==> src/rtl/banked_mem_lsu_if.sv <==
// Bus bundle between the core/memory side and the banked load/store unit.
//
// Signal groups:
//   req_*   : core request (valid/ready handshake, store flag, size,
//             unsigned flag, byte address, LSB-aligned store data)
//   bank_*  : per-bank enable, write enable, packed word addresses,
//             byte-lane write data and byte-lane read data
//   resp_*  : load response (valid/ready handshake, aligned/extended data)
//   misaligned : one-cycle trap pulse (only active in the trap build)
//
// Modports:
//   slave  : the load/store unit (receives requests, drives banks/responses)
//   master : core plus memory banks (issues requests, returns bank data)
interface banked_mem_lsu_if #(
  parameter int ADDR_W = 32
);
  logic                    req_valid;
  logic                    req_ready;
  logic                    req_we;
  logic [1:0]              req_size;
  logic                    req_unsigned;
  logic [ADDR_W-1:0]       req_addr;
  logic [31:0]             req_wdata;

  logic [3:0]              bank_en;
  logic [3:0]              bank_we;
  logic [4*(ADDR_W-2)-1:0] bank_addr;
  logic [31:0]             bank_wdata;
  logic [31:0]             bank_rdata;

  logic                    resp_valid;
  logic                    resp_ready;
  logic [31:0]             resp_rdata;

  logic                    misaligned;

  modport slave (
    input  req_valid, req_we, req_size, req_unsigned, req_addr, req_wdata,
    input  bank_rdata, resp_ready,
    output req_ready, bank_en, bank_we, bank_addr, bank_wdata,
    output resp_valid, resp_rdata, misaligned
  );

  modport master (
    output req_valid, req_we, req_size, req_unsigned, req_addr, req_wdata,
    output bank_rdata, resp_ready,
    input  req_ready, bank_en, bank_we, bank_addr, bank_wdata,
    input  resp_valid, resp_rdata, misaligned
  );
endinterface

==> src/rtl/banked_mem_lsu.sv <==
// Load/store front end for a 4-bank byte-interleaved data memory.
//
// Byte address A lives in bank A[1:0] at word address A>>2. Every bank gets
// its own word address, so an access that straddles a word boundary still
// completes in a single bank cycle (banks below the offset use word+1).
//
// Ports:
//   clk  : clock
//   rst  : asynchronous, active-high reset
//   bus  : banked_mem_lsu_if.slave (request, bank and response signals)
//
// Parameters:
//   ADDR_W      : byte address width (bank word address is ADDR_W-2 bits)
//   RESET_RDATA : resp_rdata value after reset / when no response is valid
//
// Timing: a load accepted in cycle T drives the banks combinationally in T,
// bank data returns in T+1 and is re-aligned/extended into resp_rdata in
// T+1. A stalled response is parked in a hold register; a second entry
// (spare) catches the one load that can already be in flight when the hold
// fills, so nothing is lost while req_ready is low.
//
// Build option: define MISALIGN_TRAP_EN to suppress bank access for
// misaligned half/word requests, pulse misaligned one cycle after accept
// and return zero data for such loads. Without it misaligned is tied 0.
module banked_mem_lsu #(
  parameter int          ADDR_W      = 32,
  parameter logic [31:0] RESET_RDATA = 32'h0
) (
  input  logic            clk,
  input  logic            rst,
  banked_mem_lsu_if.slave bus
);
  localparam int WA_W = ADDR_W - 2;

  typedef logic [WA_W-1:0] waddr_t;

  function automatic logic [2:0] size_bytes(input logic [1:0] size);
    case (size)
      2'b00:   return 3'd1;
      2'b01:   return 3'd2;
      default: return 3'd4;
    endcase
  endfunction

`ifdef MISALIGN_TRAP_EN
  function automatic logic is_misaligned(input logic [1:0] size,
                                         input logic [1:0] off);
    return (size == 2'b01 && off[0]) || (size[1] && off != 2'b00);
  endfunction
`endif

  // Rotate bank lanes so byte k of the result comes from lane (off+k)
  // mod 4, then sign/zero-extend for byte and half loads.
  function automatic logic [31:0] align_extend(input logic [31:0] lanes,
                                               input logic [1:0]  off,
                                               input logic [1:0]  size,
                                               input logic        uns);
    logic [31:0] rot;
    logic [1:0]  lane;
    rot = '0;
    for (int k = 0; k < 4; k++) begin
      lane = off + k[1:0];
      rot[8*k +: 8] = lanes[8*lane +: 8];
    end
    case (size)
      2'b00:   return {{24{~uns & rot[7]}}, rot[7:0]};
      2'b01:   return {{16{~uns & rot[15]}}, rot[15:0]};
      default: return rot;
    endcase
  endfunction

  logic        acc_p0;
  logic        load_p0;
  logic [1:0]  off_p0;
  waddr_t      word_p0;
  waddr_t      word_inc_p0;
  logic [2:0]  nbytes_p0;
  logic        trap_p0;

  logic        vld_p1;
  logic [1:0]  size_p1;
  logic        uns_p1;
  logic [1:0]  off_p1;
  logic [31:0] rdata_p1;

  logic        hold_vld;
  logic [31:0] hold_data;
  logic        spare_vld;
  logic [31:0] spare_data;

  logic        pop;
  logic        hold_from_spare;
  logic        hold_from_p1;
  logic        spare_load;

  // ---- stage p0: request accept and bank issue ----
  assign bus.req_ready = !hold_vld;
  assign acc_p0        = bus.req_valid && bus.req_ready && !rst;
  assign load_p0       = acc_p0 && !bus.req_we;
  assign off_p0        = bus.req_addr[1:0];
  assign word_p0       = bus.req_addr[ADDR_W-1:2];
  assign word_inc_p0   = word_p0 + waddr_t'(1);
  assign nbytes_p0     = size_bytes(bus.req_size);

`ifdef MISALIGN_TRAP_EN
  assign trap_p0 = is_misaligned(bus.req_size, off_p0);
`else
  assign trap_p0 = 1'b0;
`endif

  always_comb begin
    logic [1:0] lane_k;
    logic       en_b;
    lane_k         = '0;
    en_b           = 1'b0;
    bus.bank_en    = '0;
    bus.bank_we    = '0;
    bus.bank_addr  = '0;
    bus.bank_wdata = '0;
    if (acc_p0) begin
      for (int b = 0; b < 4; b++) begin
        // lane_k is the request byte index that lands in bank b
        lane_k = 2'(b) - off_p0;
        en_b   = ({1'b0, lane_k} < nbytes_p0) && !trap_p0;
        bus.bank_en[b]                = en_b;
        bus.bank_we[b]                = en_b && bus.req_we;
        bus.bank_addr[b*WA_W +: WA_W] = (2'(b) < off_p0) ? word_inc_p0 : word_p0;
        bus.bank_wdata[8*b +: 8]      = bus.req_wdata[8*lane_k +: 8];
      end
    end
  end

  // ---- stage p1: load tracking, bank data returns ----
  always_ff @(posedge clk or posedge rst) begin
    if (rst) begin
      vld_p1 <= 1'b0;
    end else begin
      vld_p1 <= load_p0;
    end
  end

  always_ff @(posedge clk) begin
    if (load_p0) begin
      size_p1 <= bus.req_size;
      uns_p1  <= bus.req_unsigned;
      off_p1  <= off_p0;
    end
  end

`ifdef MISALIGN_TRAP_EN
  logic mis_p1;

  // Trap pulse covers both loads and stores.
  always_ff @(posedge clk or posedge rst) begin
    if (rst) begin
      mis_p1 <= 1'b0;
    end else begin
      mis_p1 <= acc_p0 && trap_p0;
    end
  end

  assign bus.misaligned = mis_p1;
`else
  assign bus.misaligned = 1'b0;
`endif

  always_comb begin
    rdata_p1 = align_extend(bus.bank_rdata, off_p1, size_p1, uns_p1);
`ifdef MISALIGN_TRAP_EN
    if (mis_p1) rdata_p1 = '0;
`endif
  end

  // ---- response: hold/spare skid entries ----
  assign bus.resp_valid = hold_vld || vld_p1;
  assign bus.resp_rdata = hold_vld ? hold_data :
                          vld_p1   ? rdata_p1  : RESET_RDATA;

  // Hold is the visible head; spare only fills when a load was already in
  // flight as the hold filled, and drains into hold on the next pop.
  assign pop             = hold_vld && bus.resp_ready;
  assign hold_from_spare = pop && spare_vld;
  assign hold_from_p1    = vld_p1 && ((!hold_vld && !bus.resp_ready) ||
                                      (pop && !spare_vld));
  assign spare_load      = vld_p1 && hold_vld && !bus.resp_ready;

  always_ff @(posedge clk or posedge rst) begin
    if (rst) begin
      hold_vld  <= 1'b0;
      spare_vld <= 1'b0;
    end else begin
      hold_vld  <= hold_from_spare || hold_from_p1 ||
                   (hold_vld && !bus.resp_ready);
      spare_vld <= spare_load || (spare_vld && !bus.resp_ready);
    end
  end

  always_ff @(posedge clk) begin
    if (hold_from_spare) begin
      hold_data <= spare_data;
    end else if (hold_from_p1) begin
      hold_data <= rdata_p1;
    end
    if (spare_load) begin
      spare_data <= rdata_p1;
    end
  end
endmodule

==> src/flat_wrapper.sv <==
// flat-port wrapper written by rule: the top's interface ports become plain ports
module banked_mem_lsu_flat 
#(
  parameter int          ADDR_W      = 32,
  parameter logic [31:0] RESET_RDATA = 32'h0
)
  (clk, rst, bus_req_valid, bus_req_we, bus_req_size, bus_req_unsigned, bus_req_addr, bus_req_wdata, bus_bank_rdata, bus_resp_ready, bus_req_ready, bus_bank_en, bus_bank_we, bus_bank_addr, bus_bank_wdata, bus_resp_valid, bus_resp_rdata, bus_misaligned);
  banked_mem_lsu_if #(.ADDR_W(ADDR_W)) bus_i ();
  input  logic clk;
  input  logic rst;
  input wire logic [$bits(bus_i.req_valid)-1:0] bus_req_valid;
  input wire logic [$bits(bus_i.req_we)-1:0] bus_req_we;
  input wire logic [$bits(bus_i.req_size)-1:0] bus_req_size;
  input wire logic [$bits(bus_i.req_unsigned)-1:0] bus_req_unsigned;
  input wire logic [$bits(bus_i.req_addr)-1:0] bus_req_addr;
  input wire logic [$bits(bus_i.req_wdata)-1:0] bus_req_wdata;
  input wire logic [$bits(bus_i.bank_rdata)-1:0] bus_bank_rdata;
  input wire logic [$bits(bus_i.resp_ready)-1:0] bus_resp_ready;
  output wire logic [$bits(bus_i.req_ready)-1:0] bus_req_ready;
  output wire logic [$bits(bus_i.bank_en)-1:0] bus_bank_en;
  output wire logic [$bits(bus_i.bank_we)-1:0] bus_bank_we;
  output wire logic [$bits(bus_i.bank_addr)-1:0] bus_bank_addr;
  output wire logic [$bits(bus_i.bank_wdata)-1:0] bus_bank_wdata;
  output wire logic [$bits(bus_i.resp_valid)-1:0] bus_resp_valid;
  output wire logic [$bits(bus_i.resp_rdata)-1:0] bus_resp_rdata;
  output wire logic [$bits(bus_i.misaligned)-1:0] bus_misaligned;
  assign bus_i.req_valid = bus_req_valid;
  assign bus_i.req_we = bus_req_we;
  assign bus_i.req_size = bus_req_size;
  assign bus_i.req_unsigned = bus_req_unsigned;
  assign bus_i.req_addr = bus_req_addr;
  assign bus_i.req_wdata = bus_req_wdata;
  assign bus_i.bank_rdata = bus_bank_rdata;
  assign bus_i.resp_ready = bus_resp_ready;
  assign bus_req_ready = bus_i.req_ready;
  assign bus_bank_en = bus_i.bank_en;
  assign bus_bank_we = bus_i.bank_we;
  assign bus_bank_addr = bus_i.bank_addr;
  assign bus_bank_wdata = bus_i.bank_wdata;
  assign bus_resp_valid = bus_i.resp_valid;
  assign bus_resp_rdata = bus_i.resp_rdata;
  assign bus_misaligned = bus_i.misaligned;
  banked_mem_lsu #(.ADDR_W(ADDR_W), .RESET_RDATA(RESET_RDATA)) u_core (.clk(clk), .rst(rst), .bus(bus_i));
endmodule
==> config.mk <==
export PLATFORM = ihp-sg13g2
export DESIGN_NAME = banked_mem_lsu_flat
export DESIGN_NICKNAME = d
export VERILOG_FILES = /design/src/rtl/banked_mem_lsu_if.sv /design/src/rtl/banked_mem_lsu.sv /design/src/flat_wrapper.sv
export SDC_FILE = /design/constraint.sdc
export NUM_CORES = 1
export LEC_CHECK = 0
export BUFFER_PORTS_ARGS = -buffer_cell sg13g2_buf_2
export CAP_MARGIN = 40
export CORE_MARGIN = 20
export CORE_UTILIZATION = 34
export CTS_CLUSTER_DIAMETER = 60
export DETAILED_ROUTE_END_ITERATION = 8
export GPL_TIMING_DRIVEN = 0
export REMOVE_ABC_BUFFERS = 1
export SYNTH_ARGS = -nofsm -noshare
export SYNTH_HDL_FRONTEND = slang
export SYNTH_SLANG_ARGS = --single-unit
==> constraint.sdc <==
create_clock -name clk -period 1.4 [get_ports clk]
set_clock_uncertainty 0.1 [all_clocks]
set_input_delay 0.14 -clock clk [delete_from_list [all_inputs] [get_ports clk]]
set_output_delay 0.14 -clock clk [all_outputs]
set_load 0.01 [all_outputs]
==> metrics.cfg, run 1 <==
[status]
run_status = complete, but fails checks
failed_checks = max-fanout violations, negative setup slack

[cells_and_area]
final_common_cell = buf_2
syn2layout_area_growth_pct = 71.8
nets = 1591
drive_gt1_frac = 0.461
fin_area_um2 = 23500
utilization = 0.598
layout.cells.non_filler = 1493
regArea_um2 = 3530
antenna_cells = 0
fillCellCount = 1890
layout_common_cells = buf_2 (307), buf_1 (119), buf_8 (91)
multiInputGateArea_um2 = 9550

[floorplanning]
die_h_um = 241
floorplan.initialDensity = 0.348
coreArea_um2 = 39300
die_w_um = 241
ios = 299
std_cell_rows = 52
taps = 0
dieArea_um2 = 57900

[setup_path]
r2r_start = u_core.hold_vld
worst_setup_path_end_kind = primary output
cp.arrival_ps = 1510
critical_path.max_fanout = 7
worstSetupStartpoint = u_core.off_p1[1]
r2r_slack_ps = -180
required_ps = 1160
cp-start-kind = flop
path_class = reg -> out

[synth]
synthCells = 915
synth-seq-area-share = 0.258
syn_avg_cell_area_um2 = 15.0
yosys_warnings = 1
ys_ff_latch = 72
yosysUniqueCellTypes = 35
syn_area_um2 = 13700

[timing]
setup_slack_ps = -352
max-slew-margin-rel = 0.894
clock.fmax_mhz = 571
hold_viol_final = 0
layout_min_cycle_time_ps = 1750
worst_pin_slew_ps = 266
slew_violations = 0
drv_fanout = 1
rsz0062_at_grt = true
post-route-period-util = 1.25
final-setup-viol-count = 226

[cts]
root_buffer = buf_8
path_clk_slew_ps = 30
clockBufferDepth = 2
clock_sinks = 72
cts_made_buffers = 17
htreeDepth = 4
clock_latency_ps = 290
cts_tree = built

[global_routing]
metal3_usage = 0.172
use_metal2 = 0.248
antenna_found_initial = 0
grt_use_metal4 = 0.00360
grt-ovfl-total = 0
track_usage = 0.104
grt_pass1_vias = 8954
top_usage_layer = Metal2
grt_pass1_wl_mm = 68.7
grt_max_degree = 17

[place]
port_buffers = 297
dp_slack_ps = -1080
placed_area_um2 = 16500
dp_cells = 1280
dp_hpwl_mm = 34.7
routabilityCongestion = 0.649

[route]
firstDrtPassIters = 5
vias = 9563
ant_nets = 0
drt_first_iter_violations = 937
wl_metal2_mm = 25.4
dr_wl_metal3_mm = 22.9
routed_wl_mm = 52.6
vias_per_cell = 6.41
drc_errors = 0
wl_metal4_mm = 4.24
wire_per_inst_um = 35.2

[worst_hold_path]
worst_hold_path_type = in -> async

[power_and_ir_drop]
combPwrFrac = 0.377
power_density_nw_per_um2 = 419
p_clk_frac = 0.249
switching_power_w = 0.00256
p_seq_frac = 0.374
intPower_w = 0.00730
power_w = 0.00986
leakagePower_nw = 1280
ir_worst_vdd_mv = 51.8
switching_share = 0.260

[run]
maxCapViolCount = 0

-- path summary, 6_finish.rpt --
path / to / cells past startpoint
setup / recovery: bus_resp_rdata[25] / 10
hold / removal: u_core.hold_vld / 2
setup reg to reg: u_core.hold_data[20] / 13
hold reg to reg: u_core.spare_data[21] / 2
max in group asynchronous: u_core.spare_vld / 2
min in group clk: u_core.vld_p1 / 3
-- power groups by stage --
stage | clock network [W] | logic, W | registers (W)
floorplan | 0 | 0.00144 | 0.00376
finish | 0.00245 | 0.00372 | 0.00369
CTS | 0.00248 | 0.00325 | 0.00368
detailed placement | 0 | 0.00238 | 0.00369
global placement | 0 | 0.00218 | 0.00385
global route | 0.00256 | 0.00393 | 0.00373
-- area by class of cell --
type | instances | area share
multi-input combinational | 705 | 0.406
timing repair buffer | 605 | 0.383
sequential | 72 | 0.150
clock buffer | 17 | 0.0319
tie | 70 | 0.0216
inverter | 16 | 0.00448
clock inverter | 8 | 0.00185
-- cells by family (layout without fill, tap and decap cells) --
family	Yosys count	count (layout)	synth area share
AOI/OAI and AO/OA	166	166	0.120
DFF	72	72	0.258
other	2	70	0.00106
and+or+nand+nor	375	375	0.238
buffers and inverters	136	646	0.0956
xor gates and xnor gates	56	56	0.0594
muxes	108	108	0.228
-- Yosys cell counts --
library cell / count / share of area
nor2b_1: 1 / 0.00066
xor2_1: 41 / 0.044
tielo: 1 / 0.00053
nand4_1: 19 / 0.015
nor3_1: 38 / 0.025
nand3_1: 42 / 0.028
xnor2_1: 15 / 0.016
a21oi_1: 49 / 0.032
o21ai_1: 80 / 0.053
a21oi_2: 10 / 0.011
buf_16: 1 / 0.0033
inv_2: 2 / 0.0011
nor2_2: 1 / 0.00080
nor3_2: 3 / 0.0036
buf_2: 27 / 0.018
mux4_1: 58 / 0.16
a21o_1: 18 / 0.017
nand2_1: 81 / 0.043
nor2_1: 78 / 0.041
and3_1: 1 / 0.00093
and4_1: 4 / 0.0042
nand2b_1: 4 / 0.0027
tiehi: 1 / 0.00053
buf_4: 11 / 0.012
mux2_1: 50 / 0.066
inv_1: 14 / 0.0056
or3_1: 1 / 0.00093
or2_1: 30 / 0.020
nor4_2: 4 / 0.0064
dfrbpq_1: 72 / 0.26
buf_1: 70 / 0.037
and2_1: 66 / 0.044
and3_2: 2 / 0.0019
buf_8: 11 / 0.019
a22oi_1: 9 / 0.0071
-- per-stage QoR --
stage,hold slack (ps),setup TNS (ps)
2_1_floorplan,114,-242080
3_3_place_gp,171,-515330
3_5_place_dp,176,-156410
4_1_cts,14.9,-48250
5_1_grt,33.6,-55950
6_report,27.3,-38460
-- worst max-delay path, stage by stage (launching register included) --
cell and delay (ps):
dfrbpq_2 190, buf_8 80, mux2_1 150, a21oi_2 40, nor4_2 200, buf_8 130
buf_16 80, buf_8 70, a21oi_2 30, o21ai_1 130, buf_2 120
-- registers in the layout, summed over array words and instances (netlist names) --
signal / cells
u_core.vld_p1: 1
u_core.hold_data: 32
u_core.off_p1: 2
u_core.spare_vld: 1
u_core.uns_p1: 1
u_core.spare_data: 32
u_core.hold_vld: 1
u_core.size_p1: 2
-- metal layers --
metal	up-vias	share of wire
Metal3	615	0.44
Metal5	-	0.0012
Metal1	4392	-
Metal2	4547	0.48
Metal4	9	0.081
-- repair_timing --
| action | in CTS | in global routing |
|---|---|---|
| endpoints found under the setup margin | 265 | 249 |
| cloned | 0 | 0 |
| setup buffers | 147 | 93 |
| pin swaps | 96 | 99 |
| resized for setup | 472 | 197 |
| hold endpoints to repair | 5 | 0 |
| hold buffers | 4 | 0 |
Note: power is estimated with default switching activity, not from simulation.
==> run 2, diff against run 1 <==
- CORE_MARGIN: 20 -> 18
- CORE_UTILIZATION: 34 -> 45
- PLACE_DENSITY: default -> 0.72
==> run 2 against run 1 <==
The run still ends with max-fanout violations, negative setup slack unresolved. Register-to-register slack worse by 100 ps. Critical path depth is 1 higher. Total power is 2.3% higher. Cell area is 0.67% lower. Global-route usage is 3.8 points higher.
==> metrics.cfg, run 2 (synthesis results as in run 1) <==
[status]
run_status = complete, but fails checks
failed_checks = max-fanout violations, negative setup slack

[route]
vias_per_cell = 6.96  ; +8.7%
vias = 10494  ; +9.7%
drt_first_iter_violations = 1209  ; +29%
ant_nets = 0  ; unchanged
routed_wl_mm = 58.5  ; +11%
dr_wl_metal3_mm = 23.7  ; +3.5%
wl_metal4_mm = 8.27  ; +95%
wl_metal2_mm = 26.4  ; +3.9%
firstDrtPassIters = 5  ; unchanged
wire_per_inst_um = 38.8  ; +10%
drc_errors = 0  ; unchanged

[power_and_ir_drop]
ir_worst_vdd_mv = 15.3  ; -70%
power_density_nw_per_um2 = 432  ; +3.0%
leakagePower_nw = 700  ; -45%

[setup_path]
cp-start-kind = flop
r2r_slack_ps = -280  ; -100 ps
cp.arrival_ps = 1570  ; +60 ps
required_ps = 1160  ; about the same
critical_path.max_fanout = 8  ; +1
path_class = reg -> out
r2r_cells = 14  ; +1
r2r_start = u_core.hold_vld
worst_setup_path_end_kind = primary output
r2r-end = u_core.hold_data[26]

[global_routing]
grt_pass1_wl_mm = 71.5  ; +4.0%
antenna_found_initial = 0  ; unchanged
grt_pass1_vias = 9156  ; +2.3%
track_usage = 0.142  ; +0.0383
grt-ovfl-total = 0  ; unchanged
grt_max_degree = 17  ; unchanged

[timing]
final-setup-viol-count = 231  ; +2.2%
hold_viol_final = 0  ; unchanged
worst_hold_slack_ps = 27.8  ; +0.478 ps
slew_violations = 0  ; unchanged
layout_min_cycle_time_ps = 1810  ; +55.4 ps
drv_fanout = 1  ; unchanged
rsz0062_at_grt = true
clock.fmax_mhz = 553  ; -3.1%
post-route-period-util = 1.29  ; +0.0396
worst_pin_slew_ps = 326  ; +59.2 ps
setup_slack_ps = -407  ; -55.4 ps
max-slew-margin-rel = 0.870  ; -0.0236

[cells_and_area]
final_common_cell = buf_2
regArea_um2 = 3530  ; unchanged
antenna_cells = 0  ; unchanged
reg_top3 = u_core.hold_data: 32 flops, u_core.spare_data: 32 flops
fillCellCount = 989  ; -48%
multiInputGateArea_um2 = 9640  ; +0.87%
syn2layout_area_growth_pct = 70.7
drive_gt1_frac = 0.468  ; +0.00700
fin_area_um2 = 23400  ; -0.67%
nets = 1605  ; +0.88%
layout_common_cells = buf_2 (317), buf_1 (128), buf_8 (96)

[place]
port_buffers = 297  ; unchanged
dp_hpwl_mm = 33.5  ; -3.4%
routabilityCongestion = 0.672  ; +3.5%
placed_area_um2 = 16500  ; about the same

[cts]
cts_tree = built
htreeDepth = 4  ; unchanged
clock_sinks = 72  ; unchanged
cts_made_buffers = 17  ; unchanged
root_buffer = buf_8
clockBufferDepth = 2  ; unchanged
path_clk_slew_ps = 30  ; about the same
clock_latency_ps = 290  ; about the same

[floorplanning]
die_w_um = 210  ; -13%
die_h_um = 210  ; -13%
coreArea_um2 = 29600  ; -25%
std_cell_rows = 45  ; -13%
dieArea_um2 = 44300  ; -24%
ios = 299  ; unchanged
taps = 0  ; unchanged
floorplan.initialDensity = 0.463  ; +0.115

[run]
maxCapViolCount = 0  ; unchanged

[worst_hold_path]
worst_hold_path_type = in -> async

run 2: changes by cell type in the layout (fill, tap and decap cells not counted), sizes merged:
| cell | change |
|---|---|
| buf | +14 |
run 2: area by class of cell:
type	instances	share of cell area
Timing Repair Buffer	619	0.376
Clock buffer	17	0.0321
Inverter	16	0.00451
Clock inverter	8	0.00186
Multi-Input combinational cell	705	0.413
Sequential cell	72	0.151
Tie cell	70	0.0218
run 2: repair_timing:
action                                  in CTS  in global routing
endpoints found under the setup margin     265                260
hold buffers                                 4                  0
hold endpoints to repair                     5                  0
gates resized for setup                    473                175
pin swaps                                  126                101
setup buffers                              142                 99
run 2: critical path, stage by stage (launching register included):
cell and delay (ps):
dfrbpq_2 190, buf_8 80, buf_16 60, buf_16 60, nand2b_1 70, a21oi_2 60, nor4_2 130, buf_2 120
buf_8 100, a21oi_2 50, o21ai_1 200, buf_2 150
run 2: per-layer routing:
metal | share of wire | GRT usage | up-vias
Metal2 | 0.45 | 0.359 | 4975
Metal4 | 0.14 | 0.00836 | 27
Metal3 | 0.41 | 0.218 | 1070
Metal1 | - | - | 4422
Metal5 | 0.0024 | 0 | -
run 2: power by group:
| part | internal (W) | total [W] | switching, W |
|---|---|---|---|
| clock network | 0.00173 | 0.00248 | 0.000753 |
| registers | 0.00350 | 0.00371 | 0.000215 |
| logic | 0.00213 | 0.00390 | 0.00177 |
| total | 0.00735 | 0.0101 | 0.00273 |
run 2: worst max-delay path by stage:
| stage | depth (start not counted) | end | start |
|---|---|---|---|
| finish | 11 | bus_resp_rdata[22] | u_core.off_p1[0] |
| global route | 12 | bus_resp_rdata[21] | u_core.off_p1[0] |
| CTS | 11 | bus_resp_rdata[22] | u_core.off_p1[0] |
| detailed placement | 12 | u_core.hold_data[21] | u_core.hold_vld |
| global placement | 4 | u_core.off_p1[0] | u_core.hold_vld |
| floorplan | 4 | u_core.off_p1[0] | u_core.hold_vld |
run 2: through the flow:
stage / worst slack [ps] / power [W] / setup TNS (ps) / utilization / instances
3_3_place_gp: -3600 / 0.00600 / -505090 / 0.530 / 1160
3_5_place_dp: -1190 / 0.00604 / -162770 / 0.559 / 1282
2_1_floorplan: -2020 / 0.00520 / -242080 / - / 863
4_1_cts: -379 / 0.00949 / -55750 / 0.738 / 1439
6_report: -407 / 0.0101 / -46450 / 0.790 / 1507
5_1_grt: -492 / 0.0104 / -61430 / 0.790 / 1507
==> run 3, diff against run 2 <==
- clock period: 1.4 -> 2.2 ns (I/O delays scaled with it)
==> run 3 against run 2 <==
The flow finishes with violations (max-fanout violations). Global-route usage is 2.5 points lower. Via count is 24% lower. Combinational power shrank 60%. Clock power is 37% lower. Critical path type is now in -> out. Critical endpoint is now bus_bank_addr[88]. Highest routed layer unchanged.
==> metrics.cfg, run 3 (synthesis results as in run 1) <==
[timing]
final-setup-viol-count = 0  ; -100%
clock.fmax_mhz = 474
drv_fanout = 1  ; unchanged
worst_pin_slew_ps = 683  ; +357 ps
layout_min_cycle_time_ps = 2110
max-slew-margin-rel = 0.728  ; -0.143
setup_slack_ps = 88.8  ; +496 ps
slew_violations = 0  ; unchanged
post-route-period-util = 0.960
hold_viol_final = 0  ; unchanged

[floorplanning]
dieArea_um2 = 44300  ; unchanged
ios = 299  ; unchanged
die_h_um = 210  ; unchanged
die_w_um = 210  ; unchanged
floorplan.initialDensity = 0.463  ; unchanged
coreArea_um2 = 29600  ; unchanged
std_cell_rows = 45  ; unchanged
taps = 0  ; unchanged

[global_routing]
grt_max_degree = 17  ; unchanged
grt-ovfl-total = 0  ; unchanged
grt_pass1_vias = 8113  ; -11%
antenna_found_initial = 0  ; unchanged
grt_pass1_wl_mm = 59.3  ; -17%
track_usage = 0.117  ; -0.0249

[route]
routed_wl_mm = 40.7  ; -31%
firstDrtPassIters = 4  ; -1
vias = 8011  ; -24%
drc_errors = 0  ; unchanged
vias_per_cell = 6.09  ; -13%
ant_nets = 0  ; unchanged
drt_first_iter_violations = 529  ; -56%
wire_per_inst_um = 30.9  ; -20%

[power_and_ir_drop]
p_seq_frac = 0.428  ; +0.060
switching_power_w = 0.00136  ; -50%
leakagePower_nw = 855  ; +22%
p_clk_frac = 0.284  ; +0.038
switching_share = 0.249  ; -0.0221
combPwrFrac = 0.287  ; -0.099
power_density_nw_per_um2 = 309  ; -28%
ir_worst_vdd_mv = 7.21  ; -53%
power_w = 0.00548  ; -46%
intPower_w = 0.00411  ; -44%

[setup_path]
worst_setup_path_end_kind = primary output
cp.arrival_ps = 1790  ; +220 ps
cp-start-kind = primary input
path_class = in -> out
critical_path.max_fanout = 8  ; unchanged
required_ps = 1880  ; +720 ps

[place]
port_buffers = 297  ; unchanged
routabilityCongestion = 0.672  ; unchanged
dp_cells = 1282  ; unchanged
dp_slack_ps = -386  ; +800 ps
placed_area_um2 = 16500  ; unchanged
dp_hpwl_mm = 33.5  ; unchanged

[cells_and_area]
fin_area_um2 = 17700  ; -24%
drive_gt1_frac = 0.309  ; -0.159
reg_top3 = u_core.hold_data: 32 flops, u_core.spare_data: 32 flops
antenna_cells = 0  ; unchanged
syn2layout_area_growth_pct = 29.5
layout_common_cells = buf_2 (329), nand2_1 (81), o21ai_1 (80)
utilization = 0.599  ; -0.191
nets = 1414  ; -12%
layout.cells.non_filler = 1316  ; -13%
final_common_cell = buf_2

[cts]
cts_made_buffers = 17  ; unchanged
path_clk_slew_ps = 30  ; about the same
clock_latency_ps = 300  ; about the same
htreeDepth = 4  ; unchanged
root_buffer = buf_8
clock_sinks = 72  ; unchanged
cts_tree = built
clockBufferDepth = 2  ; unchanged

[status]
failed_checks = max-fanout violations
run_status = complete, but fails checks

[worst_hold_path]
worst_hold_path_type = in -> reg

[run]
maxCapViolCount = 0  ; unchanged

[run 3: cell types whose count changed in the layout (fill, tap and decap cells not counted), sizes merged]
cell	previous run	this run
dlygate4sd3	4	1
buf	632	444
[run 3: cell type report]
class                           count  area (µm²)
Clock buffer                       17         749
Sequential cell                    72        3530
Tie cell                           70         508
Timing Repair Buffer              428        3910
Inverter                           16        90.7
Clock inverter                      8        43.5
Multi-Input combinational cell    705        8890
Fill cell                        1610       11800
[run 3: path summary, 6_finish.rpt]
| check | startpoint | cells after the start | to | slack [ps] |
|---|---|---|---|---|
| max in group asynchronous | rst | 2 | u_core.vld_p1 | 1870 |
| min | bus_req_unsigned | 2 | u_core.uns_p1 | 10 |
| max reg2reg | u_core.hold_vld | 12 | u_core.hold_data[21] | 150 |
| min reg2reg | u_core.spare_data[17] | 2 | u_core.spare_data[17] | 180 |
| min in group asynchronous | rst | 2 | u_core.spare_vld | 110 |
| max | bus_req_addr[2] | 10 | bus_bank_addr[88] | 90 |
[run 3: power by group through the flow]
| stage | combinational (W) | clock, W | sequential (W) |
|---|---|---|---|
| global placement | 0.00138 | 0 | 0.00244 |
| global route | 0.00169 | 0.00162 | 0.00237 |
| floorplan | 0.000915 | 0 | 0.00239 |
| detailed placement | 0.00149 | 0 | 0.00235 |
| CTS | 0.00154 | 0.00157 | 0.00234 |
| finish | 0.00157 | 0.00156 | 0.00235 |
[run 3: what timing repair did]
action / CTS / global route
hold endpoints to repair: 2 / 0
setup buffers: 7 / 4
hold buffers: 1 / 0
setup endpoints to repair: 184 / 115
pin swaps: 7 / 5
gates resized for setup: 54 / 34
[run 3: per-layer routing]
| layer | track usage | routed length [µm] | vias to the layer above |
|---|---|---|---|
| Metal2 | 0.273 | 19500 | 3765 |
| Metal5 | 0 | 11 | - |
| Metal1 | - | - | 4028 |
| Metal3 | 0.203 | 19900 | 211 |
| Metal4 | 0 | 1190 | 7 |
[run 3: worst max-delay path: stages]
cell and delay, ps:
buf_2 80, buf_1 150, buf_2 150, and4_1 240, and4_2 270, buf_2 160, nand2_1 140, nor2_1 120
mux2_1 170, buf_2 90
[run 3: through the flow]
stage	hold WS (ps)	setup TNS, ps
after floorplan	161	-93700
after global placement	171	-310950
after detailed placement	175	-12530
after CTS	9.58	0
after global routing	4.88	-51.6
final	14.0	0
